This run uses the ASAP7 PDK with modified .lib files. The gates' delay, capacitance and power values were changed, so the results differ from those of the original ASAP7. The other PDK files (.lef, .gds, wire RC) are unchanged.

## src/rtl/perceptron_uart_ctrl.sv

```systemverilog
// Command sequencer between the UART byte stream and the perceptron core:
// loads weights/inputs, launches an evaluation and returns result/ACK/error bytes.
//
// state    | meaning
// IDLE     | waiting for a command byte
// LOAD_W   | receiving N_INPUTS weights then the bias
// LOAD_X   | receiving N_INPUTS inputs
// ACK      | sending 0x06 once the transmitter is free
// START    | one-cycle evaluate request to the core
// WAIT_NN  | waiting for the core's done strobe
// SEND     | sending last_result once the transmitter is free
// ERR      | sending 0x3F once the transmitter is free
module perceptron_uart_ctrl #(
  parameter int fp_integer_width = 4,
  parameter int fp_fract_width   = 4,
  parameter int N_INPUTS         = 2,
  parameter int TIMEOUT_CYCLES   = 120000
) (
  input  logic                                     clk,
  input  logic                                     rst_n,
  input  logic [7:0]                               rx_data,
  input  logic                                     rx_valid,
  output logic [7:0]                               tx_data,
  output logic                                     tx_start,
  input  logic                                     tx_busy,
  output logic                                     wr_en,
  output logic                                     wr_sel,
  output logic [3:0]                               wr_addr,
  output logic [fp_integer_width+fp_fract_width-1:0] wr_data,
  output logic                                     nn_start,
  input  logic                                     nn_done,
  input  logic [fp_integer_width+fp_fract_width-1:0] nn_result,
  output logic                                     busy
);

  localparam int WORD = fp_integer_width + fp_fract_width;
  localparam int TW   = $clog2(TIMEOUT_CYCLES + 1);
  localparam logic [TW-1:0] TIMER_LAST = TW'(TIMEOUT_CYCLES - 1);
  localparam logic [3:0]    LAST_W     = 4'(N_INPUTS);
  localparam logic [3:0]    LAST_X     = 4'(N_INPUTS - 1);

  typedef enum logic [2:0] {
    IDLE, LOAD_W, LOAD_X, ACK, START, WAIT_NN, SEND, ERR
  } state_t;

  state_t          state, state_d;
  logic [3:0]      idx, idx_d;
  logic [TW-1:0]   timer, timer_d;
  logic [WORD-1:0] last_result, last_result_d;
  logic            wr_en_d, wr_sel_d, nn_start_d, tx_start_d;
  logic [3:0]      wr_addr_d;
  logic [WORD-1:0] wr_data_d;
  logic [7:0]      tx_data_d;

  always_ff @(posedge clk or negedge rst_n) begin
    if (!rst_n) begin
      state       <= IDLE;
      idx         <= '0;
      timer       <= '0;
      last_result <= '0;
      wr_en       <= 1'b0;
      wr_sel      <= 1'b0;
      wr_addr     <= '0;
      wr_data     <= '0;
      nn_start    <= 1'b0;
      tx_start    <= 1'b0;
      tx_data     <= '0;
    end else begin
      state       <= state_d;
      idx         <= idx_d;
      timer       <= timer_d;
      last_result <= last_result_d;
      wr_en       <= wr_en_d;
      wr_sel      <= wr_sel_d;
      wr_addr     <= wr_addr_d;
      wr_data     <= wr_data_d;
      nn_start    <= nn_start_d;
      tx_start    <= tx_start_d;
      tx_data     <= tx_data_d;
    end
  end

  // Pulses are registered, so each lands one cycle after the decision; this keeps
  // the last write strobe clear of the following nn_start or ACK tx_start.
  always_comb begin
    state_d       = state;
    idx_d         = idx;
    timer_d       = timer;
    last_result_d = last_result;
    wr_en_d       = 1'b0;
    wr_sel_d      = wr_sel;
    wr_addr_d     = wr_addr;
    wr_data_d     = wr_data;
    nn_start_d    = 1'b0;
    tx_start_d    = 1'b0;
    tx_data_d     = tx_data;

    case (state)
      IDLE: begin
        timer_d = '0;
        if (rx_valid) begin
          idx_d = '0;
          case (rx_data)
            8'h57:   state_d = LOAD_W;
            8'h58:   state_d = LOAD_X;
            8'h52:   state_d = SEND;
            default: state_d = ERR;
          endcase
        end
      end
      LOAD_W, LOAD_X: begin
        if (rx_valid) begin
          timer_d   = '0;
          wr_en_d   = 1'b1;
          wr_sel_d  = (state == LOAD_X);
          wr_addr_d = idx;
          wr_data_d = rx_data;
          idx_d     = idx + 4'd1;
          if (state == LOAD_W && idx == LAST_W) state_d = ACK;
          if (state == LOAD_X && idx == LAST_X) state_d = START;
        end else if (timer == TIMER_LAST) begin
          timer_d = '0;
          state_d = ERR;
        end else begin
          timer_d = timer + 1'b1;
        end
      end
      ACK: begin
        if (!tx_busy) begin
          tx_start_d = 1'b1;
          tx_data_d  = 8'h06;
          state_d    = IDLE;
        end
      end
      START: begin
        nn_start_d = 1'b1;
        state_d    = WAIT_NN;
      end
      WAIT_NN: begin
        if (nn_done) begin
          last_result_d = nn_result;
          state_d       = SEND;
        end
      end
      SEND: begin
        if (!tx_busy) begin
          tx_start_d = 1'b1;
          tx_data_d  = last_result;
          state_d    = IDLE;
        end
      end
      ERR: begin
        if (!tx_busy) begin
          tx_start_d = 1'b1;
          tx_data_d  = 8'h3F;
          state_d    = IDLE;
        end
      end
      default: state_d = IDLE;
    endcase
  end

  assign busy = (state != IDLE);

endmodule

```

## config.mk

```make
export PLATFORM = asap7
export DESIGN_NAME = perceptron_uart_ctrl
export DESIGN_NICKNAME = d
export VERILOG_FILES = /design/src/rtl/perceptron_uart_ctrl.sv
export SDC_FILE = /design/constraint.sdc
export NUM_CORES = 1
export LEC_CHECK = 0
export BUFFER_PORTS_ARGS = -buffer_cell BUFx2_ASAP7_75t_R
export CORE_MARGIN = 3
export CORE_UTILIZATION = 58
export CORNER = TC
export CTS_CLUSTER_SIZE = 14
export DETAILED_ROUTE_END_ITERATION = 10
export GPL_TIMING_DRIVEN = 0
export PLACE_DENSITY = 0.89
export SYNTH_ARGS = -nofsm -noshare
export SYNTH_HDL_FRONTEND = slang
export SYNTH_SLANG_ARGS = --single-unit
export TC_NLDM_LIB_FILES = /design/modified/asap7sc7p5t_AO_RVT_TT_nldm_211120.lib /design/modified/asap7sc7p5t_INVBUF_RVT_TT_nldm_220122.lib /design/modified/asap7sc7p5t_OA_RVT_TT_nldm_211120.lib /design/modified/asap7sc7p5t_SIMPLE_RVT_TT_nldm_211120.lib /design/modified/asap7sc7p5t_SEQ_RVT_TT_nldm_220123.lib
```

## constraint.sdc

```tcl
# times in ps, capacitances in fF
create_clock -name clk -period 252 [get_ports clk]
set_input_delay 0 -clock clk [delete_from_list [all_inputs] [get_ports clk]]
set_output_delay 0 -clock clk [all_outputs]
set_load 1 [all_outputs]
```

## asap7_excerpts/config.mk

```make
# Excerpt of asap7/config.mk
# A value set with ?= is a default, which the design's own settings replace.
export DONT_USE_CELLS          = *x1p*_ASAP7* *xp*_ASAP7*
export DONT_USE_CELLS          += SDF* ICG*
export PLACE_DENSITY ?= 0.60
export MIN_ROUTING_LAYER       ?= M2
export MIN_CLK_ROUTING_LAYER   ?= M4
export MAX_ROUTING_LAYER       ?= M7
```

## asap7_excerpts/tech.lef

```lef
# Excerpt of asap7/lef/asap7_tech_1x_201209.lef
LAYER M2
  TYPE ROUTING ;
  DIRECTION HORIZONTAL ;
  WIDTH 0.018 ;
  PITCH 0.045 0.036 ;
END M2
LAYER M3
  TYPE ROUTING ;
  DIRECTION VERTICAL ;
  PITCH 0.036 ;
  WIDTH 0.018 ;
END M3
LAYER M4
  TYPE ROUTING ;
  DIRECTION HORIZONTAL ;
  PITCH 0.048 ;
  WIDTH 0.024 ;
END M4
LAYER M5
  TYPE ROUTING ;
  DIRECTION VERTICAL ;
  PITCH 0.048 ;
  WIDTH 0.024 ;
END M5
LAYER M6
  TYPE ROUTING ;
  DIRECTION HORIZONTAL ;
  PITCH 0.064 ;
  WIDTH 0.032 ;
END M6
LAYER M7
  TYPE ROUTING ;
  DIRECTION VERTICAL ;
  PITCH 0.064 ;
  WIDTH 0.032 ;
  TYPE ROUTING ;
  DIRECTION VERTICAL ;
END M7
# Excerpt of asap7/lef/asap7sc7p5t_28_R_1x_220121a.lef
SITE asap7sc7p5t
  CLASS CORE ;
  SIZE 0.054 BY 0.270 ;
END asap7sc7p5t
```

## asap7_excerpts/setRC.tcl

```tcl
# Excerpt of asap7/setRC.tcl
# kohm/um and fF/um, for estimates until the routed wires are extracted.
set_layer_rc -layer M2 -resistance 4.62311E-02 -capacitance 1.84542E-01
set_layer_rc -layer M3 -resistance 3.63251E-02 -capacitance 1.53955E-01
set_layer_rc -layer M4 -resistance 2.03083E-02 -capacitance 1.89434E-01
set_layer_rc -layer M5 -resistance 1.93005E-02 -capacitance 1.71593E-01
set_layer_rc -layer M6 -resistance 1.18619E-02 -capacitance 1.76146E-01
set_layer_rc -layer M7 -resistance 1.25311E-02 -capacitance 1.47030E-01
set_wire_rc -signal -resistance 3.23151E-02 -capacitance 1.73323E-01
set_wire_rc -clock -resistance 5.13971E-02 -capacitance 1.44549E-01
```

## asap7_excerpts/modified/cells.lib

```liberty
/* modified .lib (not the original values) */
/* Excerpt of the modified library that the flow read. Cells: for some kinds of gate, the type with
   the most total area after synthesis (run 1). Some cells of the worst setup path after layout (run
   1) are included. Some of that path's arcs have their delay table, with only the index points near
   the path's slews and loads. Where several tables fit an arc's edges, the slowest sets its delay;
   tables that set no delay on this path are left out. Further tables are examples, with their first
   few index points only. Units and nominal conditions, the same in each file, are given once.
   Everything else is left out. */
/* /design/modified/asap7sc7p5t_AO_RVT_TT_nldm_211120.lib (modified) */
library (asap7sc7p5t_AO_RVT_TT_nldm_211120) {
  delay_model : table_lookup;
  capacitive_load_unit (1,ff);
  leakage_power_unit : "1pW";
  time_unit : "1ps";
  voltage_unit : "1V";
  input_threshold_pct_fall : 50;
  input_threshold_pct_rise : 50;
  nom_voltage : 0.7;
  output_threshold_pct_fall : 50;
  output_threshold_pct_rise : 50;
  slew_lower_threshold_pct_fall : 10;
  slew_lower_threshold_pct_rise : 10;
  slew_upper_threshold_pct_fall : 90;
  slew_upper_threshold_pct_rise : 90;
  lu_table_template (delay_template_7x7_x1) {
    variable_1 : input_net_transition;
    variable_2 : total_output_net_capacitance;
  }
  cell (AO21x1_ASAP7_75t_R) {
    area : 0.08748;
    leakage_power () {
      value : 149.24;
    }
    pin (Y) {
      direction : output;
      function : "(A1 * A2) + (B)";
      max_capacitance : 46.08;
      timing () {
        related_pin : "A1";
        timing_sense : positive_unate;
        timing_type : combinational;
        cell_rise (delay_template_7x7_x1) {
          index_1 ("5, 10");
          index_2 ("0.72, 1.44");
          values ( \
            "17.6699, 21.1381", \
            "18.844, 22.3105" \
          );
        }
      }
    }
    pin (A1) {
      direction : input;
      capacitance : 0.517103;
    }
    pin (A2) {
      direction : input;
      capacitance : 0.530119;
    }
    pin (B) {
      direction : input;
      capacitance : 0.530785;
    }
  }
}
/* /design/modified/asap7sc7p5t_INVBUF_RVT_TT_nldm_220122.lib (modified) */
library (asap7sc7p5t_INVBUF_RVT_TT_nldm_211120) {
  lu_table_template (delay_template_7x7_x1) {
    variable_1 : input_net_transition;
    variable_2 : total_output_net_capacitance;
  }
  power_lut_template (power_template_7x7_x1) {
    variable_1 : input_transition_time;
    variable_2 : total_output_net_capacitance;
  }
  cell (BUFx2_ASAP7_75t_R) {
    area : 0.0729;
    leakage_power () {
      value : 113.234;
    }
    pin (Y) {
      direction : output;
      function : "A";
      max_capacitance : 92.16;
    }
    pin (A) {
      direction : input;
      capacitance : 0.438109;
    }
  }
  cell (BUFx6f_ASAP7_75t_R) {
    area : 0.1458;
    pin (Y) {
      direction : output;
      function : "A";
      max_capacitance : 184.32;
      timing () {
        related_pin : "A";
        timing_sense : positive_unate;
        timing_type : combinational;
        cell_fall (delay_template_7x7_x1) {
          index_1 ("10, 20");
          index_2 ("2.88, 5.76, 11.52");
          values ( \
            "10.6115, 11.9617, 14.2222", \
            "12.7562, 14.0873, 16.348" \
          );
        }
      }
    }
    pin (A) {
      direction : input;
      capacitance : 0.986353;
    }
  }
  cell (INVx1_ASAP7_75t_R) {
    area : 0.04374;
    leakage_power () {
      value : 55.7631;
    }
    pin (Y) {
      direction : output;
      function : "!A";
      max_capacitance : 46.08;
      timing () {
        related_pin : "A";
        timing_sense : negative_unate;
        timing_type : combinational;
        cell_rise (delay_template_7x7_x1) {
          index_1 ("5, 10");
          index_2 ("0.72, 1.44, 2.88");
          values ( \
            "4.00615, 5.70792, 9.03379", \
            "5.04563, 6.73722, 10.0415" \
          );
        }
      }
      internal_power () {
        related_pin : "A";
        rise_power (power_template_7x7_x1) {
          index_1 ("5, 10");
          index_2 ("0.72, 1.44");
          values ( \
            "0.147107, 0.150956", \
            "0.140647, 0.144278" \
          );
        }
      }
    }
    pin (A) {
      direction : input;
      capacitance : 0.750113;
    }
  }
}
/* /design/modified/asap7sc7p5t_OA_RVT_TT_nldm_211120.lib (modified) */
library (asap7sc7p5t_OA_RVT_TT_nldm_211120) {
  lu_table_template (delay_template_7x7_x1) {
    variable_1 : input_net_transition;
    variable_2 : total_output_net_capacitance;
  }
  cell (OA21x2_ASAP7_75t_R) {
    area : 0.10206;
    leakage_power () {
      value : 136.923;
    }
    pin (Y) {
      direction : output;
      function : "(A1 * B) + (A2 * B)";
      max_capacitance : 92.16;
      timing () {
        related_pin : "A1";
        timing_sense : positive_unate;
        timing_type : combinational;
        cell_rise (delay_template_7x7_x1) {
          index_1 ("5, 10");
          index_2 ("1.44, 2.88, 5.76");
          values ( \
            "18.3004, 21.5, 27.0536", \
            "19.6199, 22.8174, 28.3641" \
          );
        }
      }
    }
    pin (A1) {
      direction : input;
      capacitance : 0.488122;
    }
    pin (A2) {
      direction : input;
      capacitance : 0.514704;
    }
    pin (B) {
      direction : input;
      capacitance : 0.503936;
    }
  }
}
/* /design/modified/asap7sc7p5t_SIMPLE_RVT_TT_nldm_211120.lib (modified) */
library (asap7sc7p5t_SIMPLE_RVT_TT_nldm_211120) {
  lu_table_template (delay_template_7x7_x1) {
    variable_1 : input_net_transition;
    variable_2 : total_output_net_capacitance;
  }
  power_lut_template (power_template_7x7_x1) {
    variable_1 : input_transition_time;
    variable_2 : total_output_net_capacitance;
  }
  cell (AND2x2_ASAP7_75t_R) {
    area : 0.08748;
    pin (Y) {
      direction : output;
      function : "(A * B)";
      max_capacitance : 92.16;
      timing () {
        related_pin : "B";
        timing_sense : positive_unate;
        timing_type : combinational;
        cell_rise (delay_template_7x7_x1) {
          index_1 ("5, 10");
          index_2 ("1.44, 2.88, 5.76");
          values ( \
            "12.2141, 14.4898, 18.4543", \
            "13.2565, 15.5279, 19.4783" \
          );
        }
      }
    }
    pin (A) {
      direction : input;
      capacitance : 0.483326;
    }
    pin (B) {
      direction : input;
      capacitance : 0.526322;
    }
  }
  cell (AND3x1_ASAP7_75t_R) {
    area : 0.08748;
    leakage_power () {
      value : 103.783;
    }
    pin (Y) {
      direction : output;
      function : "(A * B * C)";
      max_capacitance : 46.08;
    }
    pin (A) {
      direction : input;
      capacitance : 0.589755;
    }
    pin (B) {
      direction : input;
      capacitance : 0.553015;
    }
    pin (C) {
      direction : input;
      capacitance : 0.55229;
    }
  }
  cell (NAND2x1_ASAP7_75t_R) {
    area : 0.08748;
    leakage_power () {
      value : 108.57;
    }
    pin (Y) {
      direction : output;
      function : "(!A) + (!B)";
      max_capacitance : 46.08;
      timing () {
        related_pin : "A";
        timing_sense : negative_unate;
        timing_type : combinational;
        cell_rise (delay_template_7x7_x1) {
          index_1 ("5, 10, 20");
          index_2 ("0.72, 1.44, 2.88");
          values ( \
            "7.05643, 9.07208, 13.0035", \
            "8.2229, 10.3047, 14.223", \
            "10.7105, 12.7531, 16.7199" \
          );
        }
      }
      internal_power () {
        related_pin : "B";
        rise_power (power_template_7x7_x1) {
          index_1 ("5, 10");
          index_2 ("0.72, 1.44");
          values ( \
            "0.234613, 0.243946", \
            "0.225383, 0.232695" \
          );
        }
      }
    }
    pin (A) {
      direction : input;
      capacitance : 1.13871;
    }
    pin (B) {
      direction : input;
      capacitance : 1.13888;
    }
  }
  cell (NOR2x1_ASAP7_75t_R) {
    area : 0.08748;
    leakage_power () {
      value : 117.35;
    }
    pin (Y) {
      direction : output;
      function : "(!A * !B)";
      max_capacitance : 46.08;
      timing () {
        related_pin : "A";
        timing_sense : negative_unate;
        timing_type : combinational;
        cell_rise (delay_template_7x7_x1) {
          index_1 ("5, 10, 20");
          index_2 ("0.72, 1.44, 2.88");
          values ( \
            "5.7926, 7.54369, 10.9934", \
            "6.73104, 8.49596, 11.9636", \
            "8.22103, 10.1849, 13.6711" \
          );
        }
      }
    }
    pin (A) {
      direction : input;
      capacitance : 0.821115;
    }
    pin (B) {
      direction : input;
      capacitance : 0.834088;
    }
  }
  cell (OR2x2_ASAP7_75t_R) {
    area : 0.08748;
    pin (Y) {
      direction : output;
      function : "(A) + (B)";
      max_capacitance : 92.16;
      timing () {
        related_pin : "B";
        timing_sense : positive_unate;
        timing_type : combinational;
        cell_fall (delay_template_7x7_x1) {
          index_1 ("20, 40");
          index_2 ("1.44, 2.88, 5.76");
          values ( \
            "18.5788, 20.9073, 24.7828", \
            "22.6209, 24.9845, 28.8797" \
          );
        }
      }
    }
    pin (A) {
      direction : input;
      capacitance : 0.587792;
    }
    pin (B) {
      direction : input;
      capacitance : 0.604086;
    }
  }
  cell (OR3x1_ASAP7_75t_R) {
    area : 0.08748;
    leakage_power () {
      value : 124.471;
    }
    pin (Y) {
      direction : output;
      function : "(A) + (B) + (C)";
      max_capacitance : 46.08;
    }
    pin (A) {
      direction : input;
      capacitance : 0.68615;
    }
    pin (B) {
      direction : input;
      capacitance : 0.641552;
    }
    pin (C) {
      direction : input;
      capacitance : 0.641884;
    }
  }
  cell (TIEHIx1_ASAP7_75t_R) {
    area : 0.04374;
    leakage_power () {
      value : 0.920675;
    }
    pin (H) {
      direction : output;
      function : "1";
    }
  }
  cell (XOR2x2_ASAP7_75t_R) {
    area : 0.16038;
    leakage_power () {
      value : 184.257;
    }
    pin (Y) {
      direction : output;
      function : "(A * !B) + (!A * B)";
      max_capacitance : 92.16;
      timing () {
        related_pin : "B";
        timing_sense : negative_unate;
        timing_type : combinational;
        when : "A";
        cell_rise (delay_template_7x7_x1) {
          index_1 ("5, 10");
          index_2 ("1.44, 2.88, 5.76");
          values ( \
            "34.4866, 38.5043, 45.4104", \
            "36.3314, 40.3494, 47.2287" \
          );
        }
      }
    }
    pin (A) {
      direction : input;
      capacitance : 0.884004;
    }
    pin (B) {
      direction : input;
      capacitance : 0.93315;
    }
  }
}
/* /design/modified/asap7sc7p5t_SEQ_RVT_TT_nldm_220123.lib (modified) */
library (asap7sc7p5t_SEQ_RVT_TT_nldm_220123) {
  lu_table_template (delay_template_7x7) {
    variable_1 : input_net_transition;
    variable_2 : total_output_net_capacitance;
  }
  power_lut_template (passive_power_template_7x1) {
    variable_1 : input_transition_time;
  }
  cell (DFFASRHQNx1_ASAP7_75t_R) {
    area : 0.37908;
    leakage_power () {
      value : 277.013;
    }
    pin (QN) {
      direction : output;
      function : "IQN";
      max_capacitance : 46.08;
      timing () {
        related_pin : "CLK";
        timing_sense : non_unate;
        timing_type : rising_edge;
        cell_fall (delay_template_7x7) {
          index_1 ("20, 40");
          index_2 ("0.72, 1.44");
          values ( \
            "33.8573, 37.298", \
            "37.1955, 40.6403" \
          );
        }
      }
    }
    pin (CLK) {
      direction : input;
      capacitance : 0.587882;
      internal_power () {
        when : "(!D * !RESETN * !SETN * !QN)";
        rise_power (passive_power_template_7x1) {
          index_1 ("5, 10");
          values ( \
            "0.347118, 0.34334" \
          );
        }
      }
    }
    pin (D) {
      direction : input;
      capacitance : 0.713332;
    }
    pin (RESETN) {
      direction : input;
      capacitance : 0.939533;
    }
    pin (SETN) {
      direction : input;
      capacitance : 1.3709;
    }
    ff (IQN,IQNN) {
      clear : "!SETN";
      clocked_on : "CLK";
      next_state : "!D";
      preset : "!RESETN";
    }
  }
}
```

Results with the modified .lib:
* Yosys cells after proc, flatten, opt, wreduce, memory -nomap -nowiden
Index checks and enable logic that the tools add are counted.
Cells by class: multiplexer cells 24, equality and inequality tests 22, $add $sub $neg 2, reductions and logical operators 13
Operators with widths (count):
- 2-to-1 mux 17 bit | 2
- case mux 17 bit (2 select lines) | 1
- == test 8 x 7 -> 1 bit, second input constant | 3
- 2-to-1 mux 8 bit | 3
- case mux 8 bit (3 select lines) | 1
- 2-to-1 mux 3 bit | 7
- adder 17 x 1 -> 17 bit, second input constant | 1
- == test 17 bit, second input constant | 1
- case mux 3 bit (5 select lines) | 1
- inequality test 2 bit, second input constant | 7
- == test 3 bit, second input constant | 4
- case mux 3 bit (3 select lines) | 1
- 2-to-1 mux 4 bit | 2
- case mux 4 bit (2 select lines) | 1
- == test 3 x 2 -> 1 bit, second input constant | 2
- nonzero test 3 bit | 2
- 2-to-1 mux 1 bit | 5
- AND reduction 5 bit | 1
- adder 4 x 1 -> 4 bit, second input constant | 1
- == test 4 x 1 -> 1 bit, second input constant | 1
- == test 4 x 2 -> 1 bit, second input constant | 1
- inequality test 4 bit, second input constant | 1
- AND reduction 2 bit | 2
- AND reduction 4 bit | 1
- other kinds (8) | 9
Storage, ports and cells: register bits after elaboration 56, input bits 21, output and inout port bits 25

* Depth between registers and ports, before layout
Gate-level depths: netlist (run 1).
depth after elaboration 6, gate-level depth with buffers 9, gate-level depth less buffers 7

* Least setup slack after synthesis (run 1)
Ideal clock, no wire load.
path type reg-to-reg, start point register timer[1], end point register timer[16], data required time 241.2 ps, setup slack 40.3 ps, stages on the path, launching flop included 8, setup time 10.8 ps, arrival time 200.9 ps, clock period less this slack 211.7 ps, buffers on the path 1, path through DFFASRHQNx1 -> BUFx6f -> OR5x1 -> OR2x2 -> OR5x1 -> OR2x2 -> XOR2x2 -> AND2x2
Between the ends: word-level cells in the longest chain between the ends 4
RTL lines:
- from (decl) | line 48 | logic [TW-1:0] timer, timer_d;
- from (signal assigned) | line 71 | timer <= timer_d;
- adder 17 x 1 -> 17 bit or == test 17 bit (tied branches) | line 125, 121
- 2-to-1 mux 17 bit (*) | line 121 | end else if (timer == TIMER_LAST) begin
- 2-to-1 mux 17 bit (*) | line 112 | if (rx_valid) begin
- case mux 17 bit (2 select lines) (*) | line 98 | case (state)
Mark *: on every way between the ends. The rest lies on a longest branch, timed or not. A chain may end at the register's enable or synchronous reset.

* Final worst setup path (run 1)
Ends and elaborated chain as after synthesis.

* Use of the excerpt's cells after synthesis (run 1)
Instances and area:
- DFFASRHQNx1 | count 56, area 21.228 sq um
- NAND2x1 | count 29, area 2.537 sq um
- INVx1 | count 45, area 1.968 sq um
- AO21x1 | count 21, area 1.837 sq um
- OA21x2 | count 17, area 1.735 sq um
- AND3x1 | count 17, area 1.487 sq um
- AND2x2 | count 12, area 1.050 sq um
- BUFx2 | count 12, area 0.875 sq um
- OR3x1 | count 9, area 0.787 sq um
- OR2x2 | count 8, area 0.700 sq um
- XOR2x2 | count 4, area 0.642 sq um
- NOR2x1 | count 5, area 0.437 sq um
- BUFx6f | count 1, area 0.146 sq um
- TIEHIx1 | count 1, area 0.044 sq um
- types not in the excerpt (22) | count 60, area 7.144 sq um
- all cells | count 297, area 42.617 sq um

* Slew, load and delay along the final worst setup path (run 1)
Loads are pin plus wire capacitance. Wire resistance can move a delay away from a plain table lookup.
Launch: path type reg-to-reg, launch clock arrival 35.4 ps
Arc by arc:
- DFFASRHQNx1 | arc CLK to QN, edges rise to fall, wire delay to the input 0.0 ps, input slew 34.9 ps, fanout 1, load capacitance 1.10 fF, arc delay 38.1 ps, arrival at the output 73.5 ps
- BUFx6f | arc A to Y, edges fall to fall, wire delay to the input 0.1 ps, input slew 14.4 ps, fanout 6, load capacitance 5.45 fF, arc delay 12.3 ps, arrival at the output 85.9 ps
- OR5x1 | arc B to Y, edges fall to fall, wire delay to the input 1.1 ps, input slew 7.8 ps, fanout 5, load capacitance 4.13 fF, arc delay 39.1 ps, arrival at the output 126.1 ps
- OR2x2 | arc B to Y, edges fall to fall, wire delay to the input 0.6 ps, input slew 28.6 ps, fanout 3, load capacitance 2.52 fF, arc delay 22.0 ps, arrival at the output 148.7 ps
- OR5x1 | arc D to Y, edges fall to fall, wire delay to the input 0.1 ps, input slew 10.4 ps, fanout 3, load capacitance 2.64 fF, arc delay 38.3 ps, arrival at the output 187.1 ps
- OR2x2 | arc B to Y, edges fall to fall, wire delay to the input 0.3 ps, input slew 20.9 ps, fanout 2, load capacitance 1.60 fF, arc delay 19.0 ps, arrival at the output 206.3 ps
- XOR2x2 | arc B to Y, edges fall to rise, wire delay to the input 0.1 ps, input slew 8.0 ps, fanout 1, load capacitance 0.60 fF, arc delay 33.3 ps, arrival at the output 239.7 ps
- AND2x2 | arc B to Y, edges rise to rise, wire delay to the input 0.0 ps, input slew 9.5 ps, fanout 1, load capacitance 0.82 fF, arc delay 12.2 ps, arrival at the output 251.9 ps
End of the path: arrival time 252.0 ps, data required time 278.5 ps, setup slack 26.5 ps

Results with the modified .lib:
==> flow_summary.toml, run 1 <==
[yosys]
synthXorXnorAreaFrac = 0.03045
yosysTopAreaCell = "DFFASRHQNx1"
synth_fa_ha_area_frac = 0
synthSimpleGateAreaFrac = 0.2203
yosys_most_used_dff = "DFFASRHQNx1"
avgSynthCellArea_um2 = 0.1435
netlist_area_um2 = 42.62
synth_area_leaders = "DFFASRHQNx1 50%, NAND2x1 6.0%, INVx1 4.6%, AO21x1 4.3%, OA21x2 4.1%"
synth_comb_area_leader = "simple AND/OR/NAND/NOR gates"
synth_warnings = 1
yosys.cell_types.count = 36
synth-compound-area-share = 0.1683
synth_cells = 297
synth-seq-cells = 56
ys_seq_area_frac = 0.4981
async_flop_share = 1.000
synth.top_cell.area_share = 0.4981

[clock_network]
clock_path_buffers = 2
cts_resized = 0
clkSinkCount = 56
cts-root-buf = "BUFx2"
htree_levels = 2
clock_latency_ps = 37
clkTransAtPathRegs_ps = 36
cts_buffers = 5
cts_tree = "built"

[die]
die_x_um = 14.57
rows = 30
dieArea_um2 = 212.3
die_h_um = 14.57
initial_core_util = 0.6167
num_io_pins = 46
core-area_um2 = 69.11

[timing]
max_slew_margin = 0.3755
hold_ws_ps = -5.054
finalHoldViolations = 12
rsz0062_at_grt = "no"
final.setup_skew_ps = 5.272
setup_violations = 0
period_needed_ps = 225.5
fin_setup_tns_ps = 0
drv_slew = 0
clock.fmax_ghz = 4.435
period_share = 0.8947
worst_pin_slew_ps = 199.9

[power]
ir_drop_mv = 8.729
sequentialPowerShare = 0.365
p_per_area_nw_per_um2 = 25890
switchingPower_mw = 0.4691
leakage_nw = 35.82
p_sw_frac = 0.3362
p_int_mw = 0.9262
power_mw = 1.395
p_clk_frac = 0.117
power_frac_comb = 0.518

[placement]
port_buffers = 45
place_area_um2 = 50.05
place_hpwl_um = 643.2
gp_congestion = 0.5357

[run_status]
outcome = "complete, but fails checks"
failed_checks = "hold timing"

[global_routing]
grt_usage = 0.05040
grt_pass1_wl_um = 1413
grt-ovfl-total = 0
grt_pass1_vias = 2946
grt_max_degree = 57

[setup_path]
worstSetupStartpointType = "register"
crit_path_end_kind = "register"
crit_fanout = 6
path_class = "reg2reg"
regToRegSetupSlack_ps = 27
cp.required_ps = 279
arrival_ps = 252

[route]
dr_wl_m3_um = 453
wl_m4_um = 72
avgRoutedWirePerCell_um = 1.753
num_vias = 3200
wl_m2_um = 308
ant_nets = 0
drt-total-wl_um = 887
first_iter_violations = 76
via_per_inst = 6.324
firstDrtPassIters = 4
drc = 0
top_layer_used = "M5"

[layout]
fill_cells = 335
regArea_um2 = 21.23
multi_input_comb_area_um2 = 17.86
finalInstanceArea_um2 = 53.89
final_nets = 466
antenna_cells = 0
syn_to_final_growth_pct = 26.45
drive_gt1_frac = 0.3767

[flow_run]
drv_cap = 0

[min_path]
hp-class = "in2async"
-- power groups by stage --
stage	registers, mW	logic [mW]	clock network [mW]
global placement	0.518	0.680	0
floorplan	0.514	0.557	0
global route	0.515	0.759	0.170
CTS	0.509	0.724	0.163
finish	0.510	0.723	0.163
detailed placement	0.520	0.689	0
-- metrics by stage --
stage / util / setup WS [ps] / std cells
2_1_floorplan: - / 40.28 / 352
3_3_place_gp: 0.7243 / 33.61 / 457
3_5_place_dp: 0.7243 / 33.66 / 457
4_1_cts: 0.7766 / 26.80 / 503
5_1_grt: 0.7797 / 21.18 / 506
6_report: 0.7797 / 26.54 / 506
-- what timing repair did --
action,4_1_cts,5_1_grt
hold buffers,38,3
endpoints found under the hold margin,21,3
setup endpoints to repair,0,0
setup buffers,0,0
-- cells by family (layout without fill, tap and decap cells) --
group | count (synthesis) | count (layout)
AND/OR/NAND/NOR | 102 | 102
AO/OA/AOI/OAI | 66 | 66
buffers and inverters | 64 | 158
flip-flops | 56 | 56
XOR/XNOR | 8 | 8
other | 1 | 56
-- cells in the mapped netlist, types with 2 or more instances --
cell and count:
DFFASRHQNx1 56, BUFx3 5, OR4x2 3, OR3x1 9
AO21x1 21, OR4x1 5, OAI21x1 12, INVx1 45
BUFx2 12, OR5x1 3, AOI21x1 2, XNOR2x2 3
NOR2x1 5, AND3x1 17, OA21x2 17, AOI22x1 2
AND4x1 7, XOR2x2 4, NAND2x1 29, OAI22x1 4
OA211x2 3, OR2x2 8, AND2x2 12
-- layout by cell type, fill, tap and decap left out, types with 4 or more instances in the layout --
cell and n:
BUFx2 103, INVx1 45, AND2x2 12, XOR2x2 4, NOR2x1 5, NAND2x1 29
TIEHIx1 56, OR2x2 8, OR3x1 9, OAI22x1 4, AND4x1 7, AO21x1 21
OAI21x1 12, DFFASRHQNx1 56, BUFx3 5, AND3x1 17, OR4x1 5, OA21x2 17
-- worst paths after layout --
kind	end	cells past startpoint	start
max in group asynchronous	state[2]	1	rst_n
setup / recovery	timer[16]	7	timer[1]
min in group clk	wr_data[3]	4	rx_data[3]
setup reg to reg	timer[16]	7	timer[1]
hold reg to reg	tx_data[5]	1	tx_data[5]
hold / removal	wr_addr[0]	1	rst_n
-- layer usage --
metal  GRT usage  vias to the layer above
M3        0.1045                      194
M5       0.02088                        0
M4       0.01333                       38
M2        0.1056                     1751
M7             0                        -
M6             0                        0
M1             -                     1217
-- worst max-delay path, cell delays in order, from the launching register on --
cell and delay [ps]:
DFFASRHQNx1 38, BUFx6f 12, OR5x1 39, OR2x2 22, OR5x1 38, OR2x2 19, XOR2x2 33, AND2x2 12
-- area by class of cell --
class,count,share of cell area
Clock inverter,1,0.001353
Tap cell,60,0.03247
Buffer,18,0.02706
Clock buffer,7,0.01434
Inverter,46,0.03761
Multi-Input combinational cell,176,0.3314
Timing Repair Buffer,86,0.1163
Tie cell,56,0.04545
Sequential cell,56,0.3939
-- state kept, by name (all words and copies together), names as in the netlist --
register and count:
wr_sel 1, idx 4, wr_data 8, timer 17
last_result 8, tx_data 8, nn_start 1, state 3
tx_start 1, wr_addr 4, wr_en 1
No activity file was read; power rests on OpenSTA's default activity.
==> inputs of run 2 (changes only) <==
- BUFFER_PORTS_ARGS: -buffer_cell BUFx2_ASAP7_75t_R -> -buffer_cell BUFx3_ASAP7_75t_R
Results with the modified .lib:
==> flow_summary.toml, run 2 (synthesis results as in run 1) <==
[timing]
max_slew_margin = 0.4134
finalHoldViolations = 0
drv_slew = 0
final.setup_skew_ps = 5.669
worst_pin_slew_ps = 187.7
period_share = 0.9100
setup_violations = 0
clock.fmax_ghz = 4.361
fin_setup_tns_ps = 0
period_needed_ps = 229.3
rsz0062_at_grt = "no"
hold_ws_ps = 0.7248

[layout]
finalInstanceArea_um2 = 55.33
antenna_cells = 0
fin_util = 0.8006
syn_to_final_growth_pct = 29.83
drive_gt1_frac = 0.3917
final_nets = 477
fill_cells = 312
final_cell_mix = "69 x BUFx2, 56 x DFFASRHQNx1, 56 x TIEHIx1, 50 x BUFx3, 45 x INVx1"
stdcell_count = 517
mostFrequentLayoutCell = "BUFx2"
regMostFlops = "timer"
largest_reg_flops = 17

[die]
dieArea_um2 = 212.3
core-area_um2 = 69.11
initial_core_util = 0.6167
die_x_um = 14.57
num_io_pins = 46
rows = 30
die_h_um = 14.57

[clock_network]
cts_setup_buffers = 0
clock_latency_ps = 38
cts_tree = "built"
htree_levels = 2
clock_path_buffers = 2
cts-root-buf = "BUFx2"
cts_buffers = 5
clkTransAtPathRegs_ps = 40
cts_resized = 0
clkSinkCount = 56

[setup_path]
crit_path_end_kind = "register"
arrival_ps = 256
crit_fanout = 6
worstSetupStartpointType = "register"
path_class = "reg2reg"
cp.required_ps = 278

[global_routing]
grt_max_degree = 54
grt_pass1_vias = 3040
grt_usage = 0.05230
grt-ovfl-total = 0
grt_pass1_wl_um = 1456

[placement]
gp_congestion = 0.5335
dp.cells = 457
place_hpwl_um = 656.4
port_buffers = 45
place_area_um2 = 50.71

[power]
sequentialPowerShare = 0.362
leakage_nw = 37.61
power_frac_comb = 0.541
p_sw_frac = 0.3432
p_int_mw = 0.9227
switchingPower_mw = 0.4822
ir_drop_mv = 7.662
p_clk_frac = 0.097
p_per_area_nw_per_um2 = 25390

[route]
avgRoutedWirePerCell_um = 1.809
ant_nets = 0
drc = 0
wl_m2_um = 323
via_per_inst = 6.325
firstDrtPassIters = 3
drt-total-wl_um = 935
num_vias = 3270
wl_m4_um = 73
first_iter_violations = 57
dr_wl_m3_um = 476

[flow_run]
drv_cap = 0

[min_path]
hp-class = "in2reg"

[run_status]
outcome = "complete, no violations"
==> run 2: final cells by class <==
| class | count | area, um^2 | share of cell area |
|---|---|---|---|
| tap | 60 | 1.750 | 0.03162 |
| sequential | 56 | 21.23 | 0.3837 |
| tie | 56 | 2.449 | 0.04427 |
| clock buffer | 5 | 0.3645 | 0.006588 |
| buffer | 18 | 1.458 | 0.02635 |
| inverter | 46 | 2.027 | 0.03663 |
| clock inverter | 3 | 0.4666 | 0.008432 |
| timing repair buffer | 97 | 7.727 | 0.1397 |
| multi-input combinational | 176 | 17.86 | 0.3228 |
==> run 2: power by group through the flow <==
stage | sequential [mW] | combinational [mW] | clock [mW]
floorplan | 0.514 | 0.557 | 0
global placement | 0.518 | 0.708 | 0
detailed placement | 0.520 | 0.719 | 0
CTS | 0.509 | 0.759 | 0.137
global route | 0.515 | 0.794 | 0.144
finish | 0.509 | 0.760 | 0.136
==> run 2: path summary, 6_finish.rpt <==
check | slack, ps | start | depth (start not counted) | end
hold / removal | 0.7 | tx_busy | 5 | tx_data[7]
hold reg to reg | 33 | tx_data[5] | 1 | tx_data[5]
min in group asynchronous | 10 | rst_n | 7 | timer[1]
max in group asynchronous | 156 | rst_n | 7 | state[0]
setup reg to reg | 23 | timer[0] | 6 | timer[16]
setup / recovery | 23 | timer[0] | 6 | timer[16]
==> run 2: through the flow <==
stage / setup WS, ps / power (mW)
floorplan: 40.28 / 1.071
global placement: 33.78 / 1.226
detailed placement: 31.57 / 1.239
CTS: 23.70 / 1.405
global route: 18.84 / 1.453
finish: 22.67 / 1.405
==> run 2: worst max-delay path: stages, from the launching register on <==
cell and delay (ps):
DFFASRHQNx1 50, OR5x1 39, OR2x2 22, OR5x1 39
OR2x2 19, XOR2x2 34, AND2x2 13
==> run 2: per-layer routing <==
layer,global-route usage,up-vias,part of all wire
M7,0,-,0
M6,0,0,0
M5,0.02351,4,0.065
M4,0.01241,46,0.078
M3,0.1081,214,0.51
M2,0.1095,1768,0.35
M1,-,1238,-
==> run 2: timing repair <==
| item | 4_1_cts | 5_1_grt |
|---|---|---|
| hold endpoints to repair | 81 | 3 |
| endpoints found under the setup margin | 0 | 0 |
| hold buffers | 49 | 3 |
==> inputs of run 3 (changes only) <==
- CORE_UTILIZATION: 58 -> 55
- PLACE_DENSITY: 0.89 -> 0.85
Results with the modified .lib:
==> flow_summary.toml, run 3 (synthesis results as in run 1) <==
[route]
drc = 0
drt-total-wl_um = 881
wl_m2_um = 312
num_vias = 3188
firstDrtPassIters = 3
avgRoutedWirePerCell_um = 1.704
dr_wl_m3_um = 448
first_iter_violations = 55
ant_nets = 0
top_layer_used = "M5"
via_per_inst = 6.166
wl_m4_um = 73

[timing]
final.setup_skew_ps = 5.391
max_slew_margin = 0.6049
fin_setup_tns_ps = 0
finalHoldViolations = 0
period_needed_ps = 227.5
setup_violations = 0
period_share = 0.9027
drv_slew = 0
worst_slack_ps = 24.51
hold_ws_ps = 1.785
clock.fmax_ghz = 4.396
worst_pin_slew_ps = 126.4
rsz0062_at_grt = "no"

[die]
die_x_um = 14.80
dieArea_um2 = 219.1
num_io_pins = 46
core-area_um2 = 73.22
die_h_um = 14.80
rows = 31
initial_core_util = 0.5820

[clock_network]
cts_tree = "built"
clock_path_buffers = 2
cts_resized = 0
cts-root-buf = "BUFx2"
clkSinkCount = 56
htree_levels = 2
clock_latency_ps = 38
clkTransAtPathRegs_ps = 38
cts_buffers = 5

[power]
p_per_area_nw_per_um2 = 25430
leakage_nw = 37.53
power_mw = 1.400
ir_drop_mv = 8.615

[setup_path]
path_class = "reg2reg"
arrival_ps = 254
worstSetupStartpointType = "register"
crit_fanout = 6
cp.required_ps = 279
crit_path_end_kind = "register"

[layout]
stdcell_count = 517
fill_cells = 336
final_nets = 475
final_cell_mix = "67 x BUFx2, 56 x DFFASRHQNx1, 56 x TIEHIx1, 50 x BUFx3, 45 x INVx1"
mostFrequentLayoutCell = "BUFx2"
syn_to_final_growth_pct = 29.18
finalInstanceArea_um2 = 55.05
drive_gt1_frac = 0.3890
antenna_cells = 0
fin_util = 0.7519
largest_reg_flops = 17
regMostFlops = "timer"

[placement]
post-place-ws_ps = 33.32
port_buffers = 45
place_hpwl_um = 644.1
place_area_um2 = 50.77
gp_congestion = 0.5498
dp.cells = 459

[global_routing]
grt_pass1_wl_um = 1414
grt_max_degree = 38
grt_usage = 0.04957
grt_pass1_vias = 2966
grt-ovfl-total = 0

[flow_run]
drv_cap = 0

[min_path]
hp-class = "in2reg"

[run_status]
outcome = "complete, no violations"
[run 3: cell count changes in the layout (fill, tap and decap cells not counted), sizes merged]
cell and change:
BUF -2, INV +1, CKINVDC -1
[run 3: worst paths after layout]
kind                                  from  slack (ps)         end  cells past startpoint
worst min-delay path               tx_busy           2  tx_data[6]                      5
worst max register to register    timer[0]          25   timer[16]                      6
worst min register to register  tx_data[3]          34  tx_data[3]                      1
worst max-delay path              timer[0]          25   timer[16]                      6
max in group asynchronous            rst_n         202    nn_start                      5
min in group asynchronous            rst_n           5   timer[11]                      5
[run 3: repair_timing]
item	CTS	global route
hold endpoints to repair	81	1
hold buffers	49	1
setup buffers	0	0
[run 3: final cells by class]
class                   count  area, um^2  share of cell area
multi-input cells         176       17.86              0.3244
flip-flops and latches     56       21.23              0.3856
clock buffers               5      0.3645            0.006621
well taps                  62       1.808             0.03284
plain buffers              18       1.458             0.02648
clock inverters             3      0.2770            0.005032
inverters                  46       2.027             0.03681
tie cells                  56       2.449             0.04449
repair buffers             95       7.582              0.1377
[run 3: where the power goes]
group / switching, mW / internal (mW) / total [mW] / leakage [nW]
clock network: 0.102 / 0.0336 / 0.136 / 0.646
logic: 0.328 / 0.428 / 0.755 / 28.0
registers: 0.0477 / 0.461 / 0.509 / 8.91
total: 0.478 / 0.922 / 1.40 / 37.5
[run 3: routing by layer]
metal / global-route usage / up-vias
M1: - / 1234
M2: 0.1039 / 1733
M3: 0.1046 / 186
M4: 0.01225 / 35
M5: 0.01858 / 0
M6: 0 / 0
M7: 0 / -
[run 3: worst max-delay path, cell delays in order (launching register included)]
cell and delay, ps:
DFFASRHQNx1 50, OR5x1 39, OR2x2 22, OR5x1 39
OR2x2 19, XOR2x2 33, AND2x2 12
